This run uses the IHP SG13G2 PDK with a modified .lib file. The gates' delay, capacitance and power values were changed, so the results differ from those of the original IHP SG13G2. The other PDK files (.lef, .gds, wire RC) are unchanged.

$ cat config.mk
export PLATFORM = ihp-sg13g2
export DESIGN_NAME = keypad_scanner
export DESIGN_NICKNAME = d
export VERILOG_FILES = /design/src/rtl/keypad_scanner.sv
export SDC_FILE = /design/constraint.sdc
export NUM_CORES = 1
export LEC_CHECK = 0
export ABC_AREA = 1
export CORE_MARGIN = 22
export CORE_UTILIZATION = 63
export DETAILED_ROUTE_END_ITERATION = 6
export DONT_BUFFER_PORTS = 1
export LIB_FILES = /design/modified/sg13g2_stdcell_typ_1p20V_25C.lib
export PLACE_DENSITY = 0.85
export SYNTH_ARGS = -nofsm -noshare
export SYNTH_HDL_FRONTEND = slang
export SYNTH_SLANG_ARGS = --single-unit
$ cat constraint.sdc
create_clock -name clock -period 3.4 [get_ports clock]
set_clock_uncertainty 0.2 [all_clocks]
set_input_delay 0.17 -clock clock [delete_from_list [all_inputs] [get_ports clock]]
set_output_delay 0.17 -clock clock [all_outputs]
set_load 0.005 [all_outputs]
$ cat src/rtl/keypad_scanner.sv
// 4x4 active-low matrix keypad scanner with full-scan debounce.
// Emits one is_pressed_next pulse per accepted press; releases are debounced too.
module keypad_scanner #(
    parameter int SCAN_DIV       = 2500,
    parameter int DEBOUNCE_SCANS = 100
) (
    input  logic       clock,
    input  logic       reset_n,
    input  logic [3:0] row,
    output logic [3:0] col,
    output logic [3:0] button,
    output logic       is_pressed_next,
    output logic       key_held
);

    localparam int DIV_W = (SCAN_DIV > 2) ? $clog2(SCAN_DIV) : 1;
    localparam int CNT_W = $clog2(DEBOUNCE_SCANS + 1);
    localparam logic [DIV_W-1:0] DIV_LAST = DIV_W'(SCAN_DIV - 1);
    localparam logic [CNT_W-1:0] CNT_MAX  = CNT_W'(DEBOUNCE_SCANS);
    localparam logic [CNT_W-1:0] CNT_ONE  = CNT_W'(1);
    localparam logic [CNT_W-1:0] CNT_ZERO = CNT_W'(0);

    typedef enum logic [2:0] {
        IDLE     = 3'd0,
        DEBOUNCE = 3'd1,
        ACCEPT   = 3'd2,
        HELD     = 3'd3,
        RELEASE  = 3'd4
    } state_t;

    logic [3:0]       row_meta_q, row_sync_q;
    logic [DIV_W-1:0] div_q, div_d;
    logic [1:0]       col_idx_q, col_idx_d;
    logic [3:0]       col_q, col_d;
    logic [15:0]      acc_q, acc_d;
    logic [15:0]      scan_bits_s;
    logic [4:0]       hits_s;
    logic [3:0]       hit_code_s;
    logic             sample_s, scan_end_s, scan_none_s, scan_single_s;

    state_t           state_q, state_d;
    logic [3:0]       cand_q, cand_d;
    logic [CNT_W-1:0] cnt_q, cnt_d, cnt_inc_s;

    logic [3:0]       button_q, button_d;
    logic             pulse_q, pulse_d;
    logic             held_q, held_d;

    // Two-flop synchroniser for the asynchronous row inputs.
    always_ff @(posedge clock or negedge reset_n) begin
        if (!reset_n) begin
            row_meta_q <= 4'b1111;
            row_sync_q <= 4'b1111;
        end else begin
            row_meta_q <= row;
            row_sync_q <= row_meta_q;
        end
    end

    // Column timing and per-column sampling into the scan image.
    always_comb begin
        sample_s   = (div_q == DIV_LAST);
        scan_end_s = sample_s && (col_idx_q == 2'd3);
        div_d      = sample_s ? {DIV_W{1'b0}} : (div_q + DIV_W'(1));
        col_idx_d  = sample_s ? (col_idx_q + 2'd1) : col_idx_q;
        col_d      = ~(4'b0001 << col_idx_d);
        scan_bits_s = acc_q;
        for (int r = 0; r < 4; r++) begin
            scan_bits_s[{2'(r), col_idx_q}] = ~row_sync_q[r];
        end
        acc_d = sample_s ? scan_bits_s : acc_q;
    end

    // Classify the completed scan image; bit index equals the key code {row, col}.
    always_comb begin
        hits_s     = 5'd0;
        hit_code_s = 4'd0;
        for (int i = 0; i < 16; i++) begin
            hits_s     = hits_s + {4'd0, scan_bits_s[i]};
            hit_code_s = hit_code_s | (scan_bits_s[i] ? 4'(i) : 4'd0);
        end
        scan_none_s   = (hits_s == 5'd0);
        scan_single_s = (hits_s == 5'd1);
    end

    // Scan timing registers.
    always_ff @(posedge clock or negedge reset_n) begin
        if (!reset_n) begin
            div_q     <= {DIV_W{1'b0}};
            col_idx_q <= 2'd0;
            col_q     <= 4'b1110;
            acc_q     <= 16'h0000;
        end else begin
            div_q     <= div_d;
            col_idx_q <= col_idx_d;
            col_q     <= col_d;
            acc_q     <= acc_d;
        end
    end

    // FSM state register.
    always_ff @(posedge clock or negedge reset_n) begin
        if (!reset_n) begin
            state_q <= IDLE;
            cand_q  <= 4'd0;
            cnt_q   <= CNT_ZERO;
        end else begin
            state_q <= state_d;
            cand_q  <= cand_d;
            cnt_q   <= cnt_d;
        end
    end

    // FSM next-state logic; only ACCEPT advances outside a scan end.
    always_comb begin
        state_d   = state_q;
        cand_d    = cand_q;
        cnt_d     = cnt_q;
        cnt_inc_s = (cnt_q >= CNT_MAX) ? cnt_q : (cnt_q + CNT_ONE);
        case (state_q)
            IDLE: begin
                if (scan_end_s && scan_single_s) begin
                    cand_d  = hit_code_s;
                    cnt_d   = CNT_ONE;
                    state_d = (DEBOUNCE_SCANS == 1) ? ACCEPT : DEBOUNCE;
                end else begin
                    state_d = IDLE;
                end
            end
            DEBOUNCE: begin
                if (!scan_end_s) begin
                    state_d = DEBOUNCE;
                end else if (scan_single_s && (hit_code_s == cand_q)) begin
                    cnt_d   = cnt_inc_s;
                    state_d = (cnt_inc_s == CNT_MAX) ? ACCEPT : DEBOUNCE;
                end else begin
                    cnt_d   = CNT_ZERO;
                    state_d = IDLE;
                end
            end
            ACCEPT: begin
                state_d = HELD;
            end
            HELD: begin
                if (scan_end_s && scan_none_s) begin
                    cnt_d   = CNT_ONE;
                    state_d = (DEBOUNCE_SCANS == 1) ? IDLE : RELEASE;
                end else begin
                    state_d = HELD;
                end
            end
            RELEASE: begin
                if (!scan_end_s) begin
                    state_d = RELEASE;
                end else if (scan_none_s) begin
                    cnt_d   = cnt_inc_s;
                    state_d = (cnt_inc_s == CNT_MAX) ? IDLE : RELEASE;
                end else begin
                    cnt_d   = CNT_ZERO;
                    state_d = HELD;
                end
            end
            default: begin
                cnt_d   = CNT_ZERO;
                state_d = IDLE;
            end
        endcase
    end

    // Output next values, derived from the transition being taken.
    always_comb begin
        button_d = button_q;
        pulse_d  = 1'b0;
        held_d   = held_q;
        if (state_d == ACCEPT) begin
            button_d = cand_d;
            pulse_d  = 1'b1;
            held_d   = 1'b1;
        end else if ((state_d == IDLE) && ((state_q == HELD) || (state_q == RELEASE))) begin
            held_d = 1'b0;
        end else begin
            held_d = held_q;
        end
    end

    // Output registers.
    always_ff @(posedge clock or negedge reset_n) begin
        if (!reset_n) begin
            button_q <= 4'd0;
            pulse_q  <= 1'b0;
            held_q   <= 1'b0;
        end else begin
            button_q <= button_d;
            pulse_q  <= pulse_d;
            held_q   <= held_d;
        end
    end

    assign col             = col_q;
    assign button          = button_q;
    assign is_pressed_next = pulse_q;
    assign key_held        = held_q;

endmodule

$ cat ihp-sg13g2_excerpts/config.mk
# Some lines of ihp-sg13g2/config.mk
# A value set with ?= is a default, which the design's own settings replace.
export DONT_USE_CELLS += \
sg13g2_lgcp_1 \
sg13g2_sighold \
sg13g2_slgcp_1 \
sg13g2_dfrbp_2
export IO_PLACER_V ?= Metal2
export IO_PLACER_H ?= Metal3
export MIN_ROUTING_LAYER    ?= Metal2
export MAX_ROUTING_LAYER    ?= Metal5
$ cat ihp-sg13g2_excerpts/tech.lef
# Some lines of ihp-sg13g2/lef/sg13g2_tech.lef
LAYER Metal2
  TYPE ROUTING ;
  DIRECTION VERTICAL ;
  PITCH 0.48 ;
  WIDTH 0.20 ;
END Metal2
LAYER Metal3
  TYPE ROUTING ;
  DIRECTION HORIZONTAL ;
  PITCH 0.42 ;
  WIDTH 0.20 ;
END Metal3
LAYER Metal4
  TYPE ROUTING ;
  DIRECTION VERTICAL ;
  PITCH 0.48 ;
  WIDTH 0.20 ;
END Metal4
LAYER Metal5
  TYPE ROUTING ;
  DIRECTION HORIZONTAL ;
  PITCH 0.42 ;
  WIDTH 0.20 ;
END Metal5
# Some lines of ihp-sg13g2/lef/sg13g2_stdcell.lef
SITE CoreSite
  CLASS CORE ;
  SIZE 0.48 BY 3.78 ;
END CoreSite
$ cat ihp-sg13g2_excerpts/setRC.tcl
# Some lines of ihp-sg13g2/setRC.tcl
# kohm/um and pF/um, for estimates until the routed wires are extracted.
set_layer_rc -layer Metal2 -resistance 2.53519E-03 -capacitance 1.69121E-04
set_layer_rc -layer Metal3 -resistance 1.54329E-03 -capacitance 1.82832E-04
set_layer_rc -layer Metal4 -resistance 6.31424E-04 -capacitance 1.66454E-04
set_layer_rc -layer Metal5 -resistance 6.84051E-04 -capacitance 8.57431E-05
set_wire_rc -signal -resistance 2.07259E-03 -capacitance 1.73072E-04
set_wire_rc -clock -resistance 2.48603E-03 -capacitance 1.44812E-04
$ cat ihp-sg13g2_excerpts/modified/cells.lib
/* modified .lib (not the original values) */
/* Excerpt of the modified library that the flow read. Cells: for some kinds of gate, the type with
   the most instances after synthesis of the first run. It also covers part of the worst setup path
   after synthesis of the first run. Some of that path's arcs have their delay table, with only the
   index points near the path's slews and loads. Of an arc's conditions, only those that set its
   delay on the path are kept. The other tables are samples, cut to their first index points. Other
   cells, attributes and tables are omitted. */
/* /design/modified/sg13g2_stdcell_typ_1p20V_25C.lib (modified) */
library (sg13g2_stdcell_typ_1p20V_25C) {
  delay_model : table_lookup;
  capacitive_load_unit (1,pf);
  leakage_power_unit : "1pW";
  time_unit : "1ns";
  voltage_unit : "1V";
  input_threshold_pct_fall : 50;
  input_threshold_pct_rise : 50;
  nom_voltage : 1.2;
  output_threshold_pct_fall : 50;
  output_threshold_pct_rise : 50;
  slew_lower_threshold_pct_fall : 20;
  slew_lower_threshold_pct_rise : 20;
  slew_upper_threshold_pct_fall : 80;
  slew_upper_threshold_pct_rise : 80;
  power_lut_template (POWER_7x7ds1) {
    variable_1 : input_transition_time;
    variable_2 : total_output_net_capacitance;
  }
  lu_table_template (TIMING_DELAY_7x7ds1) {
    variable_1 : input_net_transition;
    variable_2 : total_output_net_capacitance;
  }
  power_lut_template (passive_POWER_7x1ds1) {
    variable_1 : input_transition_time;
  }
  cell (sg13g2_a21oi_1) {
    area : 9.072;
    cell_leakage_power : 184.308;
    pin (Y) {
      direction : "output";
      function : "!((A1*A2)+B1)";
    }
    pin (A1) {
      direction : "input";
      capacitance : 0.00340573;
    }
    pin (A2) {
      direction : "input";
      capacitance : 0.00344592;
    }
    pin (B1) {
      direction : "input";
      capacitance : 0.00325247;
    }
  }
  cell (sg13g2_a21oi_2) {
    area : 14.5152;
    pin (Y) {
      direction : "output";
      function : "!((A1*A2)+B1)";
      timing () {
        related_pin : "A1";
        timing_sense : negative_unate;
        timing_type : combinational;
        cell_fall (TIMING_DELAY_7x7ds1) {
          index_1 ("0.0186, 0.0966");
          index_2 ("0.001, 0.0468");
          values ( \
            "0.0350117, 0.12962", \
            "0.0618122, 0.17039" \
          );
        }
      }
    }
    pin (A1) {
      direction : "input";
      capacitance : 0.00656874;
    }
    pin (A2) {
      direction : "input";
      capacitance : 0.00687072;
    }
    pin (B1) {
      direction : "input";
      capacitance : 0.00637332;
    }
  }
  cell (sg13g2_buf_1) {
    area : 7.2576;
    cell_leakage_power : 301.165;
    pin (X) {
      direction : "output";
      function : "A";
    }
    pin (A) {
      direction : "input";
      capacitance : 0.00248973;
    }
  }
  cell (sg13g2_buf_8) {
    area : 23.5872;
    pin (X) {
      direction : "output";
      function : "A";
      timing () {
        related_pin : "A";
        timing_sense : positive_unate;
        timing_type : combinational;
        cell_fall (TIMING_DELAY_7x7ds1) {
          index_1 ("0.0186, 0.0966");
          index_2 ("0.001, 0.1872, 0.312");
          values ( \
            "0.0529543, 0.108011, 0.138014", \
            "0.0841663, 0.140239, 0.170292" \
          );
        }
      }
    }
    pin (A) {
      direction : "input";
      capacitance : 0.00942236;
    }
  }
  cell (sg13g2_dfrbpq_1) {
    area : 48.9888;
    cell_leakage_power : 719.828;
    pin (Q) {
      direction : "output";
      function : "IQ";
      timing () {
        related_pin : "CLK";
        timing_sense : non_unate;
        timing_type : rising_edge;
        cell_rise (TIMING_DELAY_7x7ds1) {
          index_1 ("0.0186, 0.0966");
          index_2 ("0.001, 0.0234");
          values ( \
            "0.221963, 0.31461", \
            "0.275314, 0.368777" \
          );
        }
      }
    }
    pin (CLK) {
      direction : "input";
      capacitance : 0.00268659;
      internal_power () {
        rise_power (passive_POWER_7x1ds1) {
          index_1 ("0.0186, 0.0966");
          values ( \
            "0.00740136, 0.00714254" \
          );
        }
      }
    }
    pin (D) {
      direction : "input";
      capacitance : 0.00137703;
    }
    pin (RESET_B) {
      direction : "input";
      capacitance : 0.00493406;
    }
    ff (IQ,IQN) {
      clear : "RESET_B'";
      clocked_on : "CLK";
      next_state : "D";
    }
  }
  cell (sg13g2_inv_1) {
    area : 5.4432;
    cell_leakage_power : 152.468;
    pin (Y) {
      direction : "output";
      function : "!(A)";
      internal_power () {
        related_pin : "A";
        rise_power (POWER_7x7ds1) {
          index_1 ("0.0186, 0.0966, 0.174");
          index_2 ("0.001, 0.0234");
          values ( \
            "0.00147282, 0.00189395", \
            "0.00147238, 0.00165952", \
            "0.00165036, 0.0016055" \
          );
        }
      }
    }
    pin (A) {
      direction : "input";
      capacitance : 0.00326889;
    }
  }
  cell (sg13g2_inv_2) {
    area : 7.2576;
    pin (Y) {
      direction : "output";
      function : "!(A)";
      timing () {
        related_pin : "A";
        timing_sense : negative_unate;
        timing_type : combinational;
        cell_rise (TIMING_DELAY_7x7ds1) {
          index_1 ("0.0186, 0.0966");
          index_2 ("0.001, 0.0468");
          values ( \
            "0.0144843, 0.0682847", \
            "0.0272674, 0.10264" \
          );
        }
      }
    }
    pin (A) {
      direction : "input";
      capacitance : 0.00646936;
    }
  }
  cell (sg13g2_nand2_1) {
    area : 7.2576;
    cell_leakage_power : 211.239;
    pin (Y) {
      direction : "output";
      function : "!(A*B)";
    }
    pin (A) {
      direction : "input";
      capacitance : 0.00253962;
    }
    pin (B) {
      direction : "input";
      capacitance : 0.00262075;
    }
  }
  cell (sg13g2_nand2_2) {
    area : 10.8864;
    pin (Y) {
      direction : "output";
      function : "!(A*B)";
      timing () {
        related_pin : "A";
        timing_sense : negative_unate;
        timing_type : combinational;
        cell_rise (TIMING_DELAY_7x7ds1) {
          index_1 ("0.0186, 0.0966");
          index_2 ("0.001, 0.0468");
          values ( \
            "0.0253516, 0.107499", \
            "0.0483252, 0.160396" \
          );
        }
      }
    }
    pin (A) {
      direction : "input";
      capacitance : 0.00492063;
    }
    pin (B) {
      direction : "input";
      capacitance : 0.00502755;
    }
  }
  cell (sg13g2_nor2_1) {
    area : 7.2576;
    cell_leakage_power : 135.165;
    pin (Y) {
      direction : "output";
      function : "!(A+B)";
      internal_power () {
        related_pin : "B";
        rise_power (POWER_7x7ds1) {
          index_1 ("0.0186, 0.0966");
          index_2 ("0.001, 0.0234, 0.039");
          values ( \
            "0.00176056, 0.00208986, 0.00209184", \
            "0.00169482, 0.00189022, 0.00191822" \
          );
        }
      }
    }
    pin (A) {
      direction : "input";
      capacitance : 0.00334475;
    }
    pin (B) {
      direction : "input";
      capacitance : 0.00321097;
    }
  }
  cell (sg13g2_nor2_2) {
    area : 10.8864;
    pin (Y) {
      direction : "output";
      function : "!(A+B)";
      timing () {
        related_pin : "A";
        timing_sense : negative_unate;
        timing_type : combinational;
        cell_rise (TIMING_DELAY_7x7ds1) {
          index_1 ("0.0186, 0.0966");
          index_2 ("0.001, 0.0234");
          values ( \
            "0.0386067, 0.104079", \
            "0.0614735, 0.13416" \
          );
        }
      }
    }
    pin (A) {
      direction : "input";
      capacitance : 0.00638365;
    }
    pin (B) {
      direction : "input";
      capacitance : 0.00616475;
    }
  }
  cell (sg13g2_o21ai_1) {
    area : 9.072;
    cell_leakage_power : 167.165;
    pin (Y) {
      direction : "output";
      function : "!((A1+A2)*B1)";
      timing () {
        related_pin : "A1";
        timing_sense : negative_unate;
        timing_type : combinational;
        cell_rise (TIMING_DELAY_7x7ds1) {
          index_1 ("0.0186, 0.0966");
          index_2 ("0.001, 0.0234");
          values ( \
            "0.0875624, 0.292951", \
            "0.124906, 0.335402" \
          );
        }
      }
    }
    pin (A1) {
      direction : "input";
      capacitance : 0.00340527;
    }
    pin (A2) {
      direction : "input";
      capacitance : 0.00337401;
    }
    pin (B1) {
      direction : "input";
      capacitance : 0.00324173;
    }
  }
  cell (sg13g2_or2_1) {
    area : 9.072;
    cell_leakage_power : 156.257;
    pin (X) {
      direction : "output";
      function : "(A+B)";
      timing () {
        related_pin : "A";
        timing_sense : positive_unate;
        timing_type : combinational;
        cell_rise (TIMING_DELAY_7x7ds1) {
          index_1 ("0.0186, 0.0966, 0.174");
          index_2 ("0.001, 0.0234, 0.039");
          values ( \
            "0.0766587, 0.166384, 0.225453", \
            "0.127201, 0.217638, 0.276779", \
            "0.159796, 0.251415, 0.3105" \
          );
        }
      }
    }
    pin (A) {
      direction : "input";
      capacitance : 0.00301187;
    }
    pin (B) {
      direction : "input";
      capacitance : 0.00280249;
    }
  }
  cell (sg13g2_xnor2_1) {
    area : 14.5152;
    cell_leakage_power : 319.418;
    pin (Y) {
      direction : "output";
      function : "!(A^B)";
      timing () {
        related_pin : "B";
        timing_sense : positive_unate;
        timing_type : combinational;
        when : "A";
        cell_fall (TIMING_DELAY_7x7ds1) {
          index_1 ("0.0186, 0.0966, 0.174");
          index_2 ("0.001, 0.0234");
          values ( \
            "0.0733787, 0.166454", \
            "0.106037, 0.201573", \
            "0.127243, 0.223959" \
          );
        }
      }
    }
    pin (A) {
      direction : "input";
      capacitance : 0.0062964;
    }
    pin (B) {
      direction : "input";
      capacitance : 0.00569891;
    }
  }
}
The following results are with the modified .lib, not the original.
Yosys cells after proc, flatten, opt, wreduce, memory -nomap -nowiden

Cells that the tools add are included.

Bitwise logic cells: 20
Add/sub/neg operators: 18
Equal/unequal tests: 14
Shift operators: 1
Mux-type cells: 51
Reductions and logical operators: 15
$lt $le $gt $ge: 9

Operator list:

| kind                                                                                 | count |
|---|---|
| 16-bit bitwise mux                                                                   | 4 |
| 5-bit by 1-bit adder with 5-bit output                                               | 11 |
| 7-bit two-way mux                                                                    | 7 |
| 4-bit two-way mux                                                                    | 10 |
| 7-bit one-hot mux with 5 select lines                                                | 1 |
| 4-bit OR                                                                             | 7 |
| 3-bit two-way mux                                                                    | 8 |
| 3-bit one-hot mux with 5 select lines                                                | 1 |
| 12-bit by 1-bit adder with 12-bit output (second input constant)                     | 1 |
| 12-bit == test (second input constant)                                               | 1 |
| 12-bit two-way mux                                                                   | 1 |
| 2-bit two-way mux                                                                    | 6 |
| 4-bit by 5-bit less-than comparator with 1-bit output (second input constant)        | 2 |
| 3-bit by 2-bit == test with 1-bit output (second input constant)                     | 3 |
| 1-bit logical AND                                                                    | 9 |
| 1-bit two-way mux                                                                    | 9 |
| 3-bit OR                                                                             | 3 |
| 1-bit demux with 2-bit select                                                        | 4 |
| 4-bit by 1-bit greater-or-equal comparator with 1-bit output (second input constant) | 2 |
| 2-bit inequality test (second input constant)                                        | 4 |
| 7-bit by 1-bit adder with 7-bit output (second input constant)                       | 1 |
| 7-bit == test (second input constant)                                                | 1 |
| 7-bit greater-or-equal comparator (second input constant)                            | 1 |
| 3-bit zero test                                                                      | 2 |
| 25 further kinds                                                                     | 29 |

Output and inout bits: 10
Register bits: 62

Logic depth before layout (Yosys ltp)

Gate-level depths: netlist of the first run.

Word-level depth: 32
Mapped depth: 33

Worst setup path before layout of the first run

OpenSTA, ideal clock, no wires.

Path type: reg-to-reg
From: register col_idx_q[0]
To: register cnt_q[5]
Path buffers: 4
Cell stages (with the launch flop): 30
Setup time: 164 ps
Arrival time: 2649 ps
Setup slack: 387 ps
Clock period less this slack: 3013 ps
Cells stage by stage: dfrbpq_1 -> buf_16 -> nand2_2 -> buf_4 -> nor2_1 -> a21oi_2 -> nor2_1 -> nor2_2 -> xnor2_1 -> xnor2_1 -> xnor2_1 -> nor3_1 -> nor2_1 -> nor2_2 -> inv_1 -> a21oi_2 -> nand2_2 -> a21oi_2 -> a21oi_2 -> nor2_2 -> nand2_2 -> inv_2 -> nand2_2 -> nand2_1 -> nand3b_1 -> buf_2 -> buf_8 -> nand2_2 -> nor2b_1 -> inv_1

Longest elaborated chain between the ends: 28
Elaborated cells between the ends (all ways): 86

RTL lines:

| what                                                                                                                                                               | RTL line | text |
|---|---|---|
| start, declared                                                                                                                                                    | 33       | `logic [1:0] col_idx_q, col_idx_d;` |
| start signal, assigned                                                                                                                                             | 95       | `col_idx_q <= col_idx_d;` |
| 2-bit by 5-bit less-than comparator with 1-bit output (not written as such) / 2-bit by 1-bit greater-or-equal comparator with 1-bit output (equally long branches) | 69       | `scan_bits_s[{2'(r), col_idx_q}] = ~row_sync_q[r];` |
| 1-bit logical AND (not written as such)                                                                                                                            | 69       |  |
| 1-bit two-way mux (not written as such)                                                                                                                            | 69       |  |
| 1-bit demux with 2-bit select                                                                                                                                      | 69       |  |
| 16-bit bitwise mux (4 in series)                                                                                                                                   | 69       |  |
| 1-bit by 1-bit adder with 2-bit output, or another cell as far along                                                                                               | 79       | `hits_s = hits_s + {4'd0, scan_bits_s[i]};` |
| 2-bit by 1-bit adder with 3-bit output / 1-bit by 2-bit OR with 2-bit output (equally long branches)                                                               | 79, 80   |  |
| 3-bit by 1-bit adder with 4-bit output / 2-bit OR (equally long branches)                                                                                          | 79, 80   |  |
| 4-bit by 1-bit adder with 5-bit output / 2-bit by 3-bit OR with 3-bit output (equally long branches)                                                               | 79, 80   |  |
| 5-bit by 1-bit adder with 5-bit output / 3-bit OR (equally long branches) (3 in series)                                                                            | 79, 80   |  |
| 5-bit by 1-bit adder with 5-bit output / 3-bit by 4-bit OR with 4-bit output (equally long branches)                                                               | 79, 80   |  |
| 5-bit by 1-bit adder with 5-bit output / 4-bit OR (equally long branches) (7 in series)                                                                            | 79, 80   |  |
| 5-bit by 1-bit == test with 1-bit output / 4-bit == test (equally long branches)                                                                                   | 83, 133  |  |
| 1-bit logical AND                                                                                                                                                  | 133      | `end else if (scan_single_s && (hit_code_s == cand_q)) begin` |
| 7-bit two-way mux                                                                                                                                                  | 133      |  |
| 7-bit two-way mux                                                                                                                                                  | 131      | `if (!scan_end_s) begin` |
| 7-bit one-hot mux with 5 select lines                                                                                                                              | 120      | `case (state_q)` |
| end signal, assigned                                                                                                                                               | 110      | `cnt_q <= cnt_d;` |
| end, declared                                                                                                                                                      | 43       | `logic [CNT_W-1:0] cnt_q, cnt_d, cnt_inc_s;` |

Several ways; a longest one is shown, not always the timed one. The select of a mux whose other input is x is not followed.
A chain may end at the register's enable or synchronous reset.

Worst setup path in the final report of the first run

From: register col_idx_q[1]
To: register cnt_q[1]

Same word-level chain as after synthesis.

Cells and area after synthesis of the first run, for the excerpt's cell types

Cells by type:

| cell type                     | count | total area (um^2) |
|---|---|---|
| nor2_1                        | 87    | 631.4 |
| inv_1                         | 87    | 473.6 |
| dfrbpq_1                      | 62    | 3037.3 |
| nand2_1                       | 41    | 297.6 |
| a21oi_1                       | 30    | 272.2 |
| xnor2_1                       | 24    | 348.4 |
| o21ai_1                       | 17    | 154.2 |
| nor2_2                        | 16    | 174.2 |
| nand2_2                       | 13    | 141.5 |
| a21oi_2                       | 12    | 174.2 |
| buf_1                         | 3     | 21.8 |
| buf_8                         | 2     | 47.2 |
| inv_2                         | 2     | 14.5 |
| or2_1                         | 1     | 9.1 |
| types not in the excerpt (14) | 81    | 936.2 |
| total                         | 478   | 6733.2 |

Worst setup path after synthesis of the first run, arc by arc

OpenSTA, ideal clock, no wires.

Path type: reg-to-reg
Launch clock arrival: 0.0000 ns

Arcs:

| cell type        | arc    | edges      | slew at the input (ns) | output load (pF) | arc delay (ns) | arrival at the output (ns) |
|---|---|---|---|---|---|---|
| dfrbpq_1         | CLK->Q | rise->rise | 0.0000                 | 0.0191           | 0.2838         | 0.2838 |
| buf_16           | A->X   | rise->rise | 0.1228                 | 0.0529           | 0.0944         | 0.3783 |
| nand2_2          | A->Y   | rise->fall | 0.0266                 | 0.0104           | 0.0633         | 0.4416 |
| buf_4            | A->X   | fall->fall | 0.0550                 | 0.0426           | 0.0916         | 0.5331 |
| nor2_1           | B->Y   | fall->rise | 0.0399                 | 0.0065           | 0.0738         | 0.6069 |
| a21oi_2          | B1->Y  | rise->fall | 0.0750                 | 0.0126           | 0.0510         | 0.6579 |
| nor2_1           | A->Y   | fall->rise | 0.0574                 | 0.0063           | 0.0840         | 0.7419 |
| nor2_2           | B->Y   | rise->fall | 0.0761                 | 0.0091           | 0.0483         | 0.7902 |
| xnor2_1          | B->Y   | fall->fall | 0.0400                 | 0.0088           | 0.1150         | 0.9052 |
| xnor2_1          | B->Y   | fall->fall | 0.0800                 | 0.0145           | 0.1563         | 1.0615 |
| xnor2_1          | B->Y   | fall->fall | 0.1067                 | 0.0101           | 0.1478         | 1.2093 |
| nor3_1           | A->Y   | fall->rise | 0.0914                 | 0.0096           | 0.1741         | 1.3834 |
| [... 6 more ...] | n/a    | n/a        | n/a                    | n/a              | n/a            | n/a |
| a21oi_2          | A1->Y  | rise->fall | 0.0822                 | 0.0064           | 0.0694         | 1.9347 |
| nor2_2           | A->Y   | fall->rise | 0.0489                 | 0.0151           | 0.0905         | 2.0252 |
| nand2_2          | A->Y   | rise->fall | 0.0798                 | 0.0095           | 0.0815         | 2.1067 |
| inv_2            | A->Y   | fall->rise | 0.0629                 | 0.0076           | 0.0312         | 2.1380 |
| nand2_2          | A->Y   | rise->fall | 0.0252                 | 0.0085           | 0.0574         | 2.1954 |
| nand2_1          | A->Y   | fall->rise | 0.0597                 | 0.0027           | 0.0490         | 2.2444 |
| nand3b_1         | B->Y   | rise->fall | 0.0371                 | 0.0028           | 0.0911         | 2.3355 |
| buf_2            | A->X   | fall->fall | 0.0680                 | 0.0193           | 0.0915         | 2.4270 |
| buf_8            | A->X   | fall->fall | 0.0365                 | 0.0510           | 0.0750         | 2.5019 |
| nand2_2          | A->Y   | fall->rise | 0.0294                 | 0.0025           | 0.0314         | 2.5333 |
| nor2b_1          | B_N->Y | rise->rise | 0.0388                 | 0.0033           | 0.0923         | 2.6256 |
| inv_1            | A->Y   | rise->fall | 0.0491                 | 0.0014           | 0.0232         | 2.6489 |

Arrival time: 2.6489 ns
Data required time: 3.0359 ns
Setup slack: 0.3870 ns

The following results are with the modified .lib, not the original.
==> results of run 1 <==
state kept, by name, indices dropped and copies added, names as in the netlist, 4 cells and up:
register    flops
cnt_q           7
row_sync_q      4
acc_q          16
col             4
cand_q          4
div_q          12
button          4
row_meta_q      4
power by group through the flow:
stage	Sequential [mW]	Combinational [mW]	Clock, mW
floorplan	0.666	0.0253	0
global placement	0.667	0.0283	0
detailed placement	0.667	0.0298	0
CTS	0.663	0.0418	0.446
global route	0.662	0.0533	0.474
finish	0.662	0.0494	0.435
layout make-up:
class,count,share of cell area
inverter,90,0.0656
clock buffer,19,0.0531
timing repair buffer,66,0.0788
sequential,62,0.394
multi-input combinational,317,0.408
metal layers:
| metal | vias up | track usage | routed length, um |
|---|---|---|---|
| Metal1 | 1690 | - | - |
| Metal2 | 1483 | 0.182 | 6410 |
| Metal3 | 175 | 0.0976 | 4270 |
| Metal4 | 4 | 0.00408 | 939 |
| Metal5 | - | 0 | 50 |
kinds of logic after synthesis:
group                     Yosys count  share of synthesized area
AOI/OAI and AO/OA                  60                     0.0908
xor gates and xnor gates           29                     0.0625
buffers and inverters              99                     0.0978
DFF                                62                      0.451
and+or+nand+nor                   228                      0.298
worst paths after layout:
kind,start,cells after the start,endpoint,slack [ns]
setup / recovery,col_idx_q[1],29,cnt_q[1],-0.01
hold / removal,row[0],2,row_meta_q[0],0.05
setup reg to reg,col_idx_q[1],29,cnt_q[1],-0.01
hold reg to reg,row_meta_q[0],0,row_sync_q[0],0.07
max in group asynchronous,reset_n,3,state_q[0],2.32
min in group asynchronous,reset_n,2,div_q[9],0.32
metrics by stage:
stage | area [um2] | power [mW] | setup TNS [ns] | hold WS [ns]
2_1_floorplan | 6730 | 0.692 | 0 | 0.0316
3_5_place_dp | 6750 | 0.697 | -0.666 | 0.0338
5_1_grt | 7720 | 1.19 | -1.72 | 0.0196
4_1_cts | 7280 | 1.15 | 0 | 0.0317
3_3_place_gp | 6750 | 0.695 | 0 | 0.0330
6_report | 7720 | 1.15 | -0.0120 | 0.0456
worst register-to-register path, delay by kind of cell (launching register included):
family                 cells  stage delay [ns]
AND/OR/NAND/NOR           13             1.10
XOR/XNOR                   6             0.87
buffers and inverters      8             0.66
flip-flops                 1             0.28
AO/OA/AOI/OAI              2             0.15
layout by cell type (no fill, tap or decap):
| cell type | netlist | routed |
|---|---|---|
| sg13g2_o21ai_1 | 17 | 17 |
| sg13g2_a21oi_1 | 30 | 26 |
| sg13g2_nand2_2 | 13 | 14 |
| sg13g2_dlygate4sd3_1 | 0 | 5 |
| sg13g2_buf_8 | 2 | 19 |
| sg13g2_nor4_1 | 5 | 5 |
| sg13g2_xnor2_1 | 24 | 24 |
| sg13g2_nor2_1 | 87 | 76 |
| sg13g2_nor2_2 | 16 | 27 |
| sg13g2_inv_2 | 2 | 2 |
| sg13g2_a21oi_2 | 12 | 16 |
| sg13g2_inv_8 | 1 | 1 |
| sg13g2_nand2_1 | 41 | 40 |
| sg13g2_nor2b_1 | 17 | 14 |
| sg13g2_a22oi_1 | 1 | 1 |
| sg13g2_buf_4 | 2 | 4 |
| sg13g2_nor2b_2 | 2 | 5 |
| sg13g2_nor3_2 | 12 | 17 |
| sg13g2_nor3_1 | 24 | 19 |
| sg13g2_nand3_1 | 4 | 4 |
| sg13g2_buf_1 | 3 | 48 |
| sg13g2_nand3b_1 | 1 | 1 |
| sg13g2_inv_1 | 87 | 87 |
| sg13g2_dfrbpq_1 | 62 | 59 |
| sg13g2_or2_1 | 1 | 1 |
| sg13g2_buf_2 | 1 | 9 |
| sg13g2_xor2_1 | 5 | 5 |
| sg13g2_dfrbpq_2 | 0 | 3 |
| sg13g2_nand4_1 | 5 | 5 |
what timing repair did:
item                                   CTS  global route
setup endpoints to repair               10            16
pin swaps                                3            29
endpoints found under the hold margin   66             0
hold buffers                             5             0
gates resized for setup                  3            33
setup buffers                            3            30
==> flow_summary.html, run 1 <==
<table>
<tr><th>Metric</th><th>Value</th></tr>
<tr><th colspan="2">Setup path</th></tr>
<tr><td>Crit path largest cell delay</td><td>~0.28 ns</td></tr>
<tr><td>Worst EP arrival</td><td>3.34 ns</td></tr>
<tr><td>CP required</td><td>3.33 ns</td></tr>
<tr><td>CP startpoint kind</td><td>register</td></tr>
<tr><td>WP buf/inv</td><td>8</td></tr>
<tr><td>Critical path's top delay family</td><td>simple AND/OR/NAND/NOR gates</td></tr>
<tr><td>Maximum net fanout on the critical path</td><td>4</td></tr>
<tr><td>Crit end category</td><td>register</td></tr>
<tr><td>Highest-delay cell along the critical path</td><td>sg13g2_dfrbpq_2</td></tr>
<tr><td>Critical path class</td><td>register to register</td></tr>
<tr><th colspan="2">Timing</th></tr>
<tr><td>Maximum clock frequency</td><td>293 MHz</td></tr>
<tr><td>Final setup violation count</td><td>1</td></tr>
<tr><td>Number of max-fanout violations in the final report</td><td>1</td></tr>
<tr><td>Count of endpoints failing hold in the final timing report</td><td>0</td></tr>
<tr><td>Final-report max-slew violation count</td><td>0</td></tr>
<tr><td>RSZ-0062 raised after global routing</td><td>true</td></tr>
<tr><td>Final setup slack of the worst path</td><td>-0.0120 ns</td></tr>
<tr><td>Final period utilization</td><td>1.00</td></tr>
<tr><td>Final critical path time including I/O delays and setup</td><td>3.41 ns</td></tr>
<tr><td>Slew HR</td><td>0.712</td></tr>
<tr><td>Transition at the pin with the smallest max-transition slack</td><td>0.723 ns</td></tr>
<tr><th colspan="2">Layout</th></tr>
<tr><td>Synth-to-Final Area Change</td><td>14.6%</td></tr>
<tr><td>Total Nets Final</td><td>560</td></tr>
<tr><td>FILL cells</td><td>approximately 460</td></tr>
<tr><td>Antenna fix cells</td><td>0</td></tr>
<tr><td>Area of the multi-input gates</td><td>3150 um2</td></tr>
<tr><td>Cell Count, Final, Fillers Out</td><td>554</td></tr>
<tr><td>Fraction of the core area covered by cells at the end of the flow</td><td>0.733</td></tr>
<tr><td>Reg area</td><td>3040 um2</td></tr>
<tr><td>Ratio of cells with drive above 1 in the final layout</td><td>0.211</td></tr>
<tr><th colspan="2">Place</th></tr>
<tr><td>Placed insts</td><td>slightly below 500</td></tr>
<tr><td>Worst slack at placement</td><td>-0.119 ns</td></tr>
<tr><td># port buffers</td><td>0</td></tr>
<tr><td>GPL Wtd Cong</td><td>0.472</td></tr>
<tr><td>Detailed placement HPWL</td><td>7680 um</td></tr>
<tr><th colspan="2">Global routing</th></tr>
<tr><td>Pin count of the biggest net entering global routing</td><td>between 60 and 70</td></tr>
<tr><td>Global-route wire length before repair</td><td>roughly 17000 um</td></tr>
<tr><td>Overall routing resource usage</td><td>0.0682</td></tr>
<tr><td>Via count of the first global-routing pass</td><td>2964</td></tr>
<tr><td>Total congestion overflow</td><td>0</td></tr>
<tr><td>Number of antenna violations at the first check in global routing</td><td>0</td></tr>
<tr><th colspan="2">Die</th></tr>
<tr><td>Overall die area</td><td>21700 um2</td></tr>
<tr><td>Tap Count</td><td>0</td></tr>
<tr><td>Die extent in x</td><td>147 um</td></tr>
<tr><td>Chip height</td><td>around 150 um</td></tr>
<tr><td>Num ports</td><td>16</td></tr>
<tr><td>Standard cell core area</td><td>10500 um2</td></tr>
<tr><td>Initial Util</td><td>0.639</td></tr>
<tr><td>Number of rows in the core area</td><td>27</td></tr>
<tr><th colspan="2">Pwr</th></tr>
<tr><td>Net switching power figure</td><td>between 200 and 250 uW</td></tr>
<tr><td>Worst VDD drop</td><td>0.00122 V</td></tr>
<tr><td>Power per cell area</td><td>about 150 nW/um2</td></tr>
<tr><td>Power share of the combinational group</td><td>0.043</td></tr>
<tr><td>Sequential power share</td><td>0.578</td></tr>
<tr><td>Fraction of power spent switching nets</td><td>0.208</td></tr>
<tr><td>Pleak</td><td>just over 500 nW</td></tr>
<tr><td>Clk pwr share</td><td>0.379</td></tr>
<tr><td>Int Power</td><td>907 uW</td></tr>
<tr><th colspan="2">Logic synthesis</th></tr>
<tr><td>List of most frequent post-synthesis cells</td><td>sg13g2_inv_1, sg13g2_nor2_1, sg13g2_dfrbpq_1</td></tr>
<tr><td>Share of the yosys chip area belonging to registers</td><td>0.451</td></tr>
<tr><td>Commonest register cell after synthesis</td><td>sg13g2_dfrbpq_1</td></tr>
<tr><td>Count of state elements after synthesis</td><td>62</td></tr>
<tr><td>Total of warnings raised by yosys</td><td>1</td></tr>
<tr><td>Net count after synthesis</td><td>between 400 and 500</td></tr>
<tr><td>Cell types with the largest area share after synthesis</td><td>sg13g2_dfrbpq_1, sg13g2_nor2_1, sg13g2_inv_1</td></tr>
<tr><td>Largest area contributor in the netlist</td><td>sg13g2_dfrbpq_1</td></tr>
<tr><td>Cell count after synthesis</td><td>approximately 480</td></tr>
<tr><td>Area fraction of the dominant cell type after synthesis</td><td>0.451</td></tr>
<tr><td>Avg Inst Size Synth</td><td>~14 um2</td></tr>
<tr><td>Netlist area before placement</td><td>6730 um2</td></tr>
<tr><td>Count of different cell masters after synthesis</td><td>28</td></tr>
<tr><th colspan="2">Detailed routing</th></tr>
<tr><td>WL final</td><td>roughly 12000 um</td></tr>
<tr><td>Detailed Routing Iterations Pass 1</td><td>4</td></tr>
<tr><td>Post-detailed-route via-to-cell ratio</td><td>6.05</td></tr>
<tr><td>Number of design-rule violations left by the first detailed-router iteration</td><td>between 200 and 300</td></tr>
<tr><td>Count of vias placed by the detailed router</td><td>3352</td></tr>
<tr><td>WL/cell</td><td>21.1 um</td></tr>
<tr><td>Residual DRC count</td><td>0</td></tr>
<tr><td>Number of antenna-violating nets in the routed design</td><td>0</td></tr>
<tr><th colspan="2">Worst hold path</th></tr>
<tr><td>Class of the worst hold path</td><td>primary input to register</td></tr>
<tr><th colspan="2">Job</th></tr>
<tr><td>Max-cap violations</td><td>0</td></tr>
<tr><th colspan="2">Clocking</th></tr>
<tr><td>Max Root-Sink Buffers</td><td>2</td></tr>
<tr><td>Clock edge transition at the registers on the reported setup and hold paths</td><td>0.02 ns</td></tr>
<tr><td>Number of sinks handled by clock tree synthesis</td><td>62</td></tr>
<tr><td>Depth of the CTS H-tree</td><td>4</td></tr>
<tr><td>Number of buffers created by CTS</td><td>17</td></tr>
<tr><td>Cell at the root of the clock tree</td><td>sg13g2_buf_4</td></tr>
<tr><td>TritonCTS clock tree</td><td>built</td></tr>
<tr><td>Clock latency on the worst-skew pair</td><td>0.28 ns</td></tr>
<tr><th colspan="2">Status</th></tr>
<tr><td>Result of the run</td><td>complete, but fails checks</td></tr>
<tr><td>Violated checks</td><td>fanout limit, setup timing</td></tr>
</table>
No activity file was read; power rests on OpenSTA's default activity.
==> inputs of run 2 (changes only) <==
- MAX_ROUTING_LAYER: not set -> Metal4
- clock period: 3.4 -> 4.4 ns (I/O delays scaled with it)
The following results are with the modified .lib, not the original.
==> run 2 against run 1 <==
- the run ends with fanout limit unresolved
- highest routed layer is now Metal4
- final cell count is 7.6% lower
- worst hold slack better by 0.028 ns
- first-iteration DRC count is 47% lower
- global-route usage is 2.3 points higher
- combinational power is 32% lower
- core utilization is 4.8 points lower
- sequential power is 23% lower
==> flow_summary.html, run 2 (synthesized netlist as in run 1, its figures left out) <==
<table>
<tr><th>Metric</th><th>Value</th></tr>
<tr><th colspan="2">Die</th></tr>
<tr><td>Tap Count</td><td>0 (unchanged)</td></tr>
<tr><td>Die extent in x</td><td>147 um (unchanged)</td></tr>
<tr><td>Chip height</td><td>147 um (unchanged)</td></tr>
<tr><td>Num ports</td><td>16 (unchanged)</td></tr>
<tr><td>Initial Util</td><td>0.639 (unchanged)</td></tr>
<tr><td>Number of rows in the core area</td><td>27 (unchanged)</td></tr>
<tr><td>Standard cell core area</td><td>10500 um2 (unchanged)</td></tr>
<tr><td>Overall die area</td><td>21700 um2 (unchanged)</td></tr>
<tr><th colspan="2">Clocking</th></tr>
<tr><td>Number of buffers created by CTS</td><td>17 (unchanged)</td></tr>
<tr><td>Setup Fix Bufs, Post-CTS</td><td>0 (-3)</td></tr>
<tr><td>TritonCTS clock tree</td><td>built</td></tr>
<tr><td>Cell at the root of the clock tree</td><td>sg13g2_buf_4</td></tr>
<tr><td>Clock edge transition at the registers on the reported setup and hold paths</td><td>0.03 ns (about the same)</td></tr>
<tr><td>Post_cts resized</td><td>0 (-3)</td></tr>
<tr><td>Max Root-Sink Buffers</td><td>2 (unchanged)</td></tr>
<tr><td>Depth of the CTS H-tree</td><td>4 (unchanged)</td></tr>
<tr><td>Number of sinks handled by clock tree synthesis</td><td>62 (unchanged)</td></tr>
<tr><td>Clock latency on the worst-skew pair</td><td>0.28 ns (about the same)</td></tr>
<tr><td>CTS hold repair buffers</td><td>5 (unchanged)</td></tr>
<tr><th colspan="2">Worst hold path</th></tr>
<tr><td>Hold Path Depth</td><td>0 (-2)</td></tr>
<tr><td>Worst hold path endpoint</td><td>row_sync_q[0]</td></tr>
<tr><td>Class of the worst hold path</td><td>register to register</td></tr>
<tr><td>Startpoint of the lowest-slack hold path</td><td>row_meta_q[0]</td></tr>
<tr><th colspan="2">Timing</th></tr>
<tr><td>Final-report max-slew violation count</td><td>0 (unchanged)</td></tr>
<tr><td>Final period utilization</td><td>0.924 (-0.0795)</td></tr>
<tr><td>Number of max-fanout violations in the final report</td><td>1 (unchanged)</td></tr>
<tr><td>Final total negative setup slack</td><td>0 ns (+0.0120 ns)</td></tr>
<tr><td>Transition at the pin with the smallest max-transition slack</td><td>0.629 ns (-0.0940 ns)</td></tr>
<tr><td>Maximum clock frequency</td><td>246 MHz (-16%)</td></tr>
<tr><td>RSZ-0062 raised after global routing</td><td>false</td></tr>
<tr><td>Final critical path time including I/O delays and setup</td><td>4.07 ns (+0.654 ns)</td></tr>
<tr><td>Slew HR</td><td>0.749 (+0.0375)</td></tr>
<tr><td>Count of endpoints failing hold in the final timing report</td><td>0 (unchanged)</td></tr>
<tr><td>Final setup violation count</td><td>0 (-1)</td></tr>
<tr><td>Hold WS</td><td>0.0739 ns (+0.0284 ns)</td></tr>
<tr><th colspan="2">Global routing</th></tr>
<tr><td>Number of antenna violations at the first check in global routing</td><td>0 (unchanged)</td></tr>
<tr><td>Pin count of the biggest net entering global routing</td><td>63 (unchanged)</td></tr>
<tr><td>Total congestion overflow</td><td>0 (unchanged)</td></tr>
<tr><td>Overall routing resource usage</td><td>0.0913 (+0.0231)</td></tr>
<tr><td>Via count of the first global-routing pass</td><td>2904 (-2.0%)</td></tr>
<tr><td>Global-route wire length before repair</td><td>16400 um (-3.8%)</td></tr>
<tr><th colspan="2">Setup path</th></tr>
<tr><td>Crit end category</td><td>register</td></tr>
<tr><td>Critical path class</td><td>register to register</td></tr>
<tr><td>Critical path's top delay family</td><td>simple AND/OR/NAND/NOR gates</td></tr>
<tr><td>Maximum net fanout on the critical path</td><td>8 (+4)</td></tr>
<tr><td>Depth of the worst register-to-register path</td><td>24 (-17%)</td></tr>
<tr><td>Setup slack on the worst flop-to-flop path</td><td>0.33 ns (+0.35 ns)</td></tr>
<tr><td>WP buf/inv</td><td>5 (-3)</td></tr>
<tr><td>Worst Setup SP</td><td>col_idx_q[0]</td></tr>
<tr><td>Most numerous cell on the critical path</td><td>sg13g2_nand2_2</td></tr>
<tr><td>CP startpoint kind</td><td>register</td></tr>
<tr><td>Critical R2R Capture</td><td>cnt_q[4]</td></tr>
<tr><td>Crit path largest cell delay</td><td>0.47 ns (+0.19 ns)</td></tr>
<tr><td>Highest-delay cell along the critical path</td><td>sg13g2_dfrbpq_1</td></tr>
<tr><td>Worst EP arrival</td><td>3.99 ns (+0.65 ns)</td></tr>
<tr><td>Ordered list of cells on the worst path</td><td>nand2_2 &gt; buf_1 &gt; a21oi_1 &gt; inv_1 &gt; xnor2_1 &gt; nand2_2 &gt; a21oi_2 &gt; xor2_1 &gt; xnor2_1 &gt; xnor2_1 &gt; xnor2_1 &gt; nand2_2 &gt; a21oi_2 &gt; a21oi_2 &gt; nor2_2 &gt; nand2_2 &gt; inv_2 &gt; nand2_2 &gt; nand2_1 &gt; nand3b_1 &gt; buf_1 &gt; nand2_1 &gt; nor2b_1 &gt; inv_1</td></tr>
<tr><td>CP required</td><td>4.32 ns (+0.99 ns)</td></tr>
<tr><td>Source of the worst register-to-register timing path</td><td>col_idx_q[0]</td></tr>
<tr><th colspan="2">Detailed routing</th></tr>
<tr><td>WL Metal2</td><td>5790 um (-9.7%)</td></tr>
<tr><td>Metal3 wire length</td><td>3860 um (-9.6%)</td></tr>
<tr><td>Number of design-rule violations left by the first detailed-router iteration</td><td>142 (-47%)</td></tr>
<tr><td>Post-detailed-route via-to-cell ratio</td><td>5.87 (-3.1%)</td></tr>
<tr><td>Detail Route Metal4 WL</td><td>540 um (-42%)</td></tr>
<tr><td>Residual DRC count</td><td>0 (unchanged)</td></tr>
<tr><td>Number of antenna-violating nets in the routed design</td><td>0 (unchanged)</td></tr>
<tr><td>WL final</td><td>10200 um (-13%)</td></tr>
<tr><td>WL/cell</td><td>19.9 um (-5.5%)</td></tr>
<tr><td>Detailed Routing Iterations Pass 1</td><td>4 (unchanged)</td></tr>
<tr><td>Count of vias placed by the detailed router</td><td>3003 (-10%)</td></tr>
<tr><th colspan="2">Place</th></tr>
<tr><td># port buffers</td><td>0 (unchanged)</td></tr>
<tr><td>GPL Wtd Cong</td><td>0.617 (+31%)</td></tr>
<tr><td>Detailed placement HPWL</td><td>7350 um (-4.2%)</td></tr>
<tr><th colspan="2">Layout</th></tr>
<tr><td>Number of flip-flops under the largest register name</td><td>16 (unchanged)</td></tr>
<tr><td>Total Nets Final</td><td>518 (-7.5%)</td></tr>
<tr><td>Most frequent cells in the layout</td><td>sg13g2_inv_1, sg13g2_nor2_1, sg13g2_dfrbpq_1</td></tr>
<tr><td>Synth-to-Final Area Change</td><td>7.09%</td></tr>
<tr><td>Registers with the most flip-flops</td><td>acc_q: 16 flops, div_q: 12 flops, cnt_q: 7 flops</td></tr>
<tr><td>Antenna fix cells</td><td>0 (unchanged)</td></tr>
<tr><td>Largest register by flop count</td><td>acc_q</td></tr>
<tr><td>Ratio of cells with drive above 1 in the final layout</td><td>0.150 (-0.0608)</td></tr>
<tr><th colspan="2">Pwr</th></tr>
<tr><td>Pleak</td><td>566 nW (+9.6%)</td></tr>
<tr><td>Worst VDD drop</td><td>0.00158 V (+29%)</td></tr>
<tr><td>Power per cell area</td><td>122 nW/um2 (-18%)</td></tr>
<tr><th colspan="2">Status</th></tr>
<tr><td>Violated checks</td><td>fanout limit</td></tr>
<tr><td>Result of the run</td><td>complete, but fails checks</td></tr>
<tr><th colspan="2">Job</th></tr>
<tr><td>Max-cap violations</td><td>0 (unchanged)</td></tr>
</table>
-- run 2: routing by layer --
layer,GRT usage,part of all wire
Metal5,-,0
Metal4,0.00279,0.053
Metal3,0.0905,0.38
Metal2,0.181,0.57
-- run 2: layout make-up --
cell class                 count  area (um2)
clock buffer                  19         410
fill                         509        3320
inverter                      90         506
multi-input combinational    317        3040
sequential                    62        3040
timing repair buffer          24         220
-- run 2: through the flow --
stage | utilization | cell area, um2 | total power, mW | cells | setup slack, ns
2_1_floorplan | - | 6730 | 0.534 | 478 | 1.39
3_3_place_gp | 0.630 | 6640 | 0.537 | 477 | 0.646
3_5_place_dp | 0.630 | 6640 | 0.538 | 477 | 0.413
4_1_cts | 0.677 | 7130 | 0.883 | 501 | 0.395
5_1_grt | 0.685 | 7210 | 0.908 | 512 | 0.0321
6_report | 0.685 | 7210 | 0.877 | 512 | 0.334
-- run 2: worst max-delay path by stage --
stage	endpoint	depth (start not counted)
floorplan	cnt_q[5]	29
global placement	cnt_q[3]	23
detailed placement	cnt_q[4]	24
CTS	cnt_q[4]	24
global route	cnt_q[6]	24
finish	cnt_q[4]	24
-- run 2: power by group --
| part | internal [mW] | switching (mW) |
|---|---|---|
| Combinational | 0.00966 | 0.0240 |
| Clock | 0.180 | 0.152 |
| Sequential | 0.510 | 0.00153 |
| Total | 0.699 | 0.177 |
==> inputs of run 3 (changes only) <==
- PLACE_DENSITY: 0.85 -> 0.9
- clock period: 4.4 -> 3.9 ns (I/O delays scaled with it)
The following results are with the modified .lib, not the original.
==> run 3 against run 2 <==
- largest cell class is now multi-input gates
- via count rose by 2.6%
- critical path type unchanged
- the run still ends with fanout limit unresolved
- global-route usage rose by 0.80 points
- highest routed layer unchanged
- maximum frequency rose by 11%
- count of clock-buffer cells in the layout did not move
- sequential share of layout area fell by 0.10 points
- clock power rose by 17%
- combinational power rose by 16%
- sequential power rose by 13%
- wire length rose by 8.6%
==> flow_summary.html, run 3 (synthesized netlist as in run 1, its figures left out) <==
<table>
<tr><th>Metric</th><th>Value</th></tr>
<tr><th colspan="2">Timing</th></tr>
<tr><td>Maximum clock frequency</td><td>273 MHz (+11%)</td></tr>
<tr><td>Final total negative setup slack</td><td>0 ns (unchanged)</td></tr>
<tr><td>Final critical path time including I/O delays and setup</td><td>3.66 ns (-0.404 ns)</td></tr>
<tr><td>Number of max-fanout violations in the final report</td><td>1 (unchanged)</td></tr>
<tr><td>Final-report max-slew violation count</td><td>0 (unchanged)</td></tr>
<tr><td>Final setup violation count</td><td>0 (unchanged)</td></tr>
<tr><td>Hold WS</td><td>0.0743 ns (+0.000348 ns)</td></tr>
<tr><td>Final setup slack of the worst path</td><td>0.238 ns (-0.0956 ns)</td></tr>
<tr><td>Slew HR</td><td>0.713 (-0.0366)</td></tr>
<tr><td>Count of endpoints failing hold in the final timing report</td><td>0 (unchanged)</td></tr>
<tr><td>RSZ-0062 raised after global routing</td><td>false</td></tr>
<tr><td>Transition at the pin with the smallest max-transition slack</td><td>0.721 ns (+0.0917 ns)</td></tr>
<tr><td>Final period utilization</td><td>0.939 (+0.0148)</td></tr>
<tr><th colspan="2">Die</th></tr>
<tr><td>Chip height</td><td>147 um (unchanged)</td></tr>
<tr><td>Initial Util</td><td>0.639 (unchanged)</td></tr>
<tr><td>Tap Count</td><td>0 (unchanged)</td></tr>
<tr><td>Standard cell core area</td><td>10500 um2 (unchanged)</td></tr>
<tr><td>Die extent in x</td><td>147 um (unchanged)</td></tr>
<tr><td>Overall die area</td><td>21700 um2 (unchanged)</td></tr>
<tr><td>Number of rows in the core area</td><td>27 (unchanged)</td></tr>
<tr><td>Num ports</td><td>16 (unchanged)</td></tr>
<tr><th colspan="2">Layout</th></tr>
<tr><td>Area of the multi-input gates</td><td>3040 um2 (+0.12%)</td></tr>
<tr><td>Total Nets Final</td><td>520 (+0.39%)</td></tr>
<tr><td>Largest register by flop count</td><td>acc_q</td></tr>
<tr><td>Number of flip-flops under the largest register name</td><td>16 (unchanged)</td></tr>
<tr><td>Most frequent cells in the layout</td><td>sg13g2_inv_1, sg13g2_nor2_1, sg13g2_dfrbpq_1</td></tr>
<tr><td>Fraction of the core area covered by cells at the end of the flow</td><td>0.687 (+0.00207)</td></tr>
<tr><td>Registers with the most flip-flops</td><td>acc_q: 16 flops, div_q: 12 flops, cnt_q: 7 flops</td></tr>
<tr><td>FILL cells</td><td>481 (-5.5%)</td></tr>
<tr><td>Post-route design area</td><td>7230 um2 (+0.30%)</td></tr>
<tr><td>Cell Count, Final, Fillers Out</td><td>514 (+0.39%)</td></tr>
<tr><td>Ratio of cells with drive above 1 in the final layout</td><td>0.156 (+0.00525)</td></tr>
<tr><td>Antenna fix cells</td><td>0 (unchanged)</td></tr>
<tr><td>Reg area</td><td>3040 um2 (about the same)</td></tr>
<tr><td>Synth-to-Final Area Change</td><td>7.41%</td></tr>
<tr><th colspan="2">Clocking</th></tr>
<tr><td>Number of sinks handled by clock tree synthesis</td><td>62 (unchanged)</td></tr>
<tr><td>Max Root-Sink Buffers</td><td>2 (unchanged)</td></tr>
<tr><td>Cell at the root of the clock tree</td><td>sg13g2_buf_4</td></tr>
<tr><td>Clock edge transition at the registers on the reported setup and hold paths</td><td>0.03 ns (about the same)</td></tr>
<tr><td>TritonCTS clock tree</td><td>built</td></tr>
<tr><td>Clock latency on the worst-skew pair</td><td>0.29 ns (about the same)</td></tr>
<tr><td>Number of buffers created by CTS</td><td>17 (unchanged)</td></tr>
<tr><td>Depth of the CTS H-tree</td><td>4 (unchanged)</td></tr>
<tr><th colspan="2">Detailed routing</th></tr>
<tr><td>Detailed Routing Iterations Pass 1</td><td>4 (unchanged)</td></tr>
<tr><td>Number of design-rule violations left by the first detailed-router iteration</td><td>241 (+70%)</td></tr>
<tr><td>WL final</td><td>11100 um (+8.6%)</td></tr>
<tr><td>Count of vias placed by the detailed router</td><td>3080 (+2.6%)</td></tr>
<tr><td>Post-detailed-route via-to-cell ratio</td><td>5.99 (+2.2%)</td></tr>
<tr><td>WL/cell</td><td>21.5 um (+8.1%)</td></tr>
<tr><td>Residual DRC count</td><td>0 (unchanged)</td></tr>
<tr><td>Number of antenna-violating nets in the routed design</td><td>0 (unchanged)</td></tr>
<tr><th colspan="2">Setup path</th></tr>
<tr><td>Most numerous cell on the critical path</td><td>sg13g2_nor2_1</td></tr>
<tr><td>Crit end category</td><td>register</td></tr>
<tr><td>CP required</td><td>3.77 ns (-0.55 ns)</td></tr>
<tr><td>Worst EP arrival</td><td>3.53 ns (-0.46 ns)</td></tr>
<tr><td>WP buf/inv</td><td>3 (-2)</td></tr>
<tr><td>CP startpoint kind</td><td>register</td></tr>
<tr><td>Maximum net fanout on the critical path</td><td>8 (unchanged)</td></tr>
<tr><td>Critical path's top delay family</td><td>simple AND/OR/NAND/NOR gates</td></tr>
<tr><td>Critical path class</td><td>register to register</td></tr>
<tr><td>Crit path largest cell delay</td><td>0.37 ns (-0.10 ns)</td></tr>
<tr><td>Highest-delay cell along the critical path</td><td>sg13g2_dfrbpq_1</td></tr>
<tr><th colspan="2">Global routing</th></tr>
<tr><td>Overall routing resource usage</td><td>0.0993 (+0.00801)</td></tr>
<tr><td>Global-route wire length before repair</td><td>17600 um (+7.3%)</td></tr>
<tr><td>Pin count of the biggest net entering global routing</td><td>63 (unchanged)</td></tr>
<tr><td>Number of antenna violations at the first check in global routing</td><td>0 (unchanged)</td></tr>
<tr><td>Via count of the first global-routing pass</td><td>2934 (+1.0%)</td></tr>
<tr><td>Total congestion overflow</td><td>0 (unchanged)</td></tr>
<tr><th colspan="2">Place</th></tr>
<tr><td>GPL Wtd Cong</td><td>0.625 (+1.3%)</td></tr>
<tr><td>Placed insts</td><td>479 (+0.42%)</td></tr>
<tr><td>Dpl cell area</td><td>6650 um2 (+0.22%)</td></tr>
<tr><td>Detailed placement HPWL</td><td>8060 um (+9.6%)</td></tr>
<tr><td># port buffers</td><td>0 (unchanged)</td></tr>
<tr><td>Worst slack at placement</td><td>0.114 ns (-0.299 ns)</td></tr>
<tr><th colspan="2">Pwr</th></tr>
<tr><td>Sequential power share</td><td>0.575 (-0.008)</td></tr>
<tr><td>Worst VDD drop</td><td>0.00123 V (-22%)</td></tr>
<tr><td>Int Power</td><td>789 uW (+13%)</td></tr>
<tr><td>Clk pwr share</td><td>0.386 (+0.008)</td></tr>
<tr><td>Pleak</td><td>580 nW (+2.5%)</td></tr>
<tr><td>Tot Pwr</td><td>1.00 mW (+14%)</td></tr>
<tr><td>Power per cell area</td><td>139 nW/um2 (+14%)</td></tr>
<tr><td>Power share of the combinational group</td><td>0.039 (about the same)</td></tr>
<tr><td>Net switching power figure</td><td>213 uW (+20%)</td></tr>
<tr><td>Fraction of power spent switching nets</td><td>0.213 (+0.0104)</td></tr>
<tr><th colspan="2">Status</th></tr>
<tr><td>Result of the run</td><td>complete, but fails checks</td></tr>
<tr><td>Violated checks</td><td>fanout limit</td></tr>
<tr><th colspan="2">Job</th></tr>
<tr><td>Max-cap violations</td><td>0 (unchanged)</td></tr>
<tr><th colspan="2">Worst hold path</th></tr>
<tr><td>Class of the worst hold path</td><td>register to register</td></tr>
</table>
-- run 3: cell types whose count changed in the layout (fill, tap and decap cells not counted), sizes merged --
cell  change
buf       +2
-- run 3: repair_timing --
action	in CTS	in global routing
hold buffers	5	0
setup endpoints to repair	0	12
setup buffers	0	2
resized for setup	0	2
endpoints found under the hold margin	66	0
-- run 3: area by class of cell --
cell class              instances  share of cell area
repair buffers                 26              0.0326
clock buffers                  19              0.0567
inverters                      90              0.0700
multi-input cells             317               0.420
flip-flops and latches         62               0.420
-- run 3: worst paths after layout --
path / start / endpoint / depth (start not counted) / slack (ns)
max: col_idx_q[0] / cnt_q[0] / 28 / 0.24
max in group asynchronous: reset_n / cand_q[1] / 3 / 2.80
min: row_meta_q[0] / row_sync_q[0] / 0 / 0.07
min reg2reg: row_meta_q[0] / row_sync_q[0] / 0 / 0.07
max reg2reg: col_idx_q[0] / cnt_q[0] / 28 / 0.24
min in group asynchronous: reset_n / acc_q[10] / 2 / 0.44
-- run 3: power by group through the flow --
| stage | Combinational (mW) | Sequential, mW | Clock (mW) |
|---|---|---|---|
| final | 0.0392 | 0.577 | 0.387 |
| after global routing | 0.0424 | 0.577 | 0.417 |
| after CTS | 0.0362 | 0.578 | 0.389 |
| after detailed placement | 0.0266 | 0.581 | 0 |
| after global placement | 0.0244 | 0.581 | 0 |
| after floorplan | 0.0221 | 0.581 | 0 |
-- run 3: routing by layer --
| layer | up-vias | routed length (um) | track usage |
|---|---|---|---|
| Metal2 | 1367 | 6280 | 0.199 |
| Metal1 | 1606 | - | - |
| Metal3 | 107 | 4390 | 0.0989 |
| Metal5 | - | 0 | - |
| Metal4 | 0 | 398 | 0 |
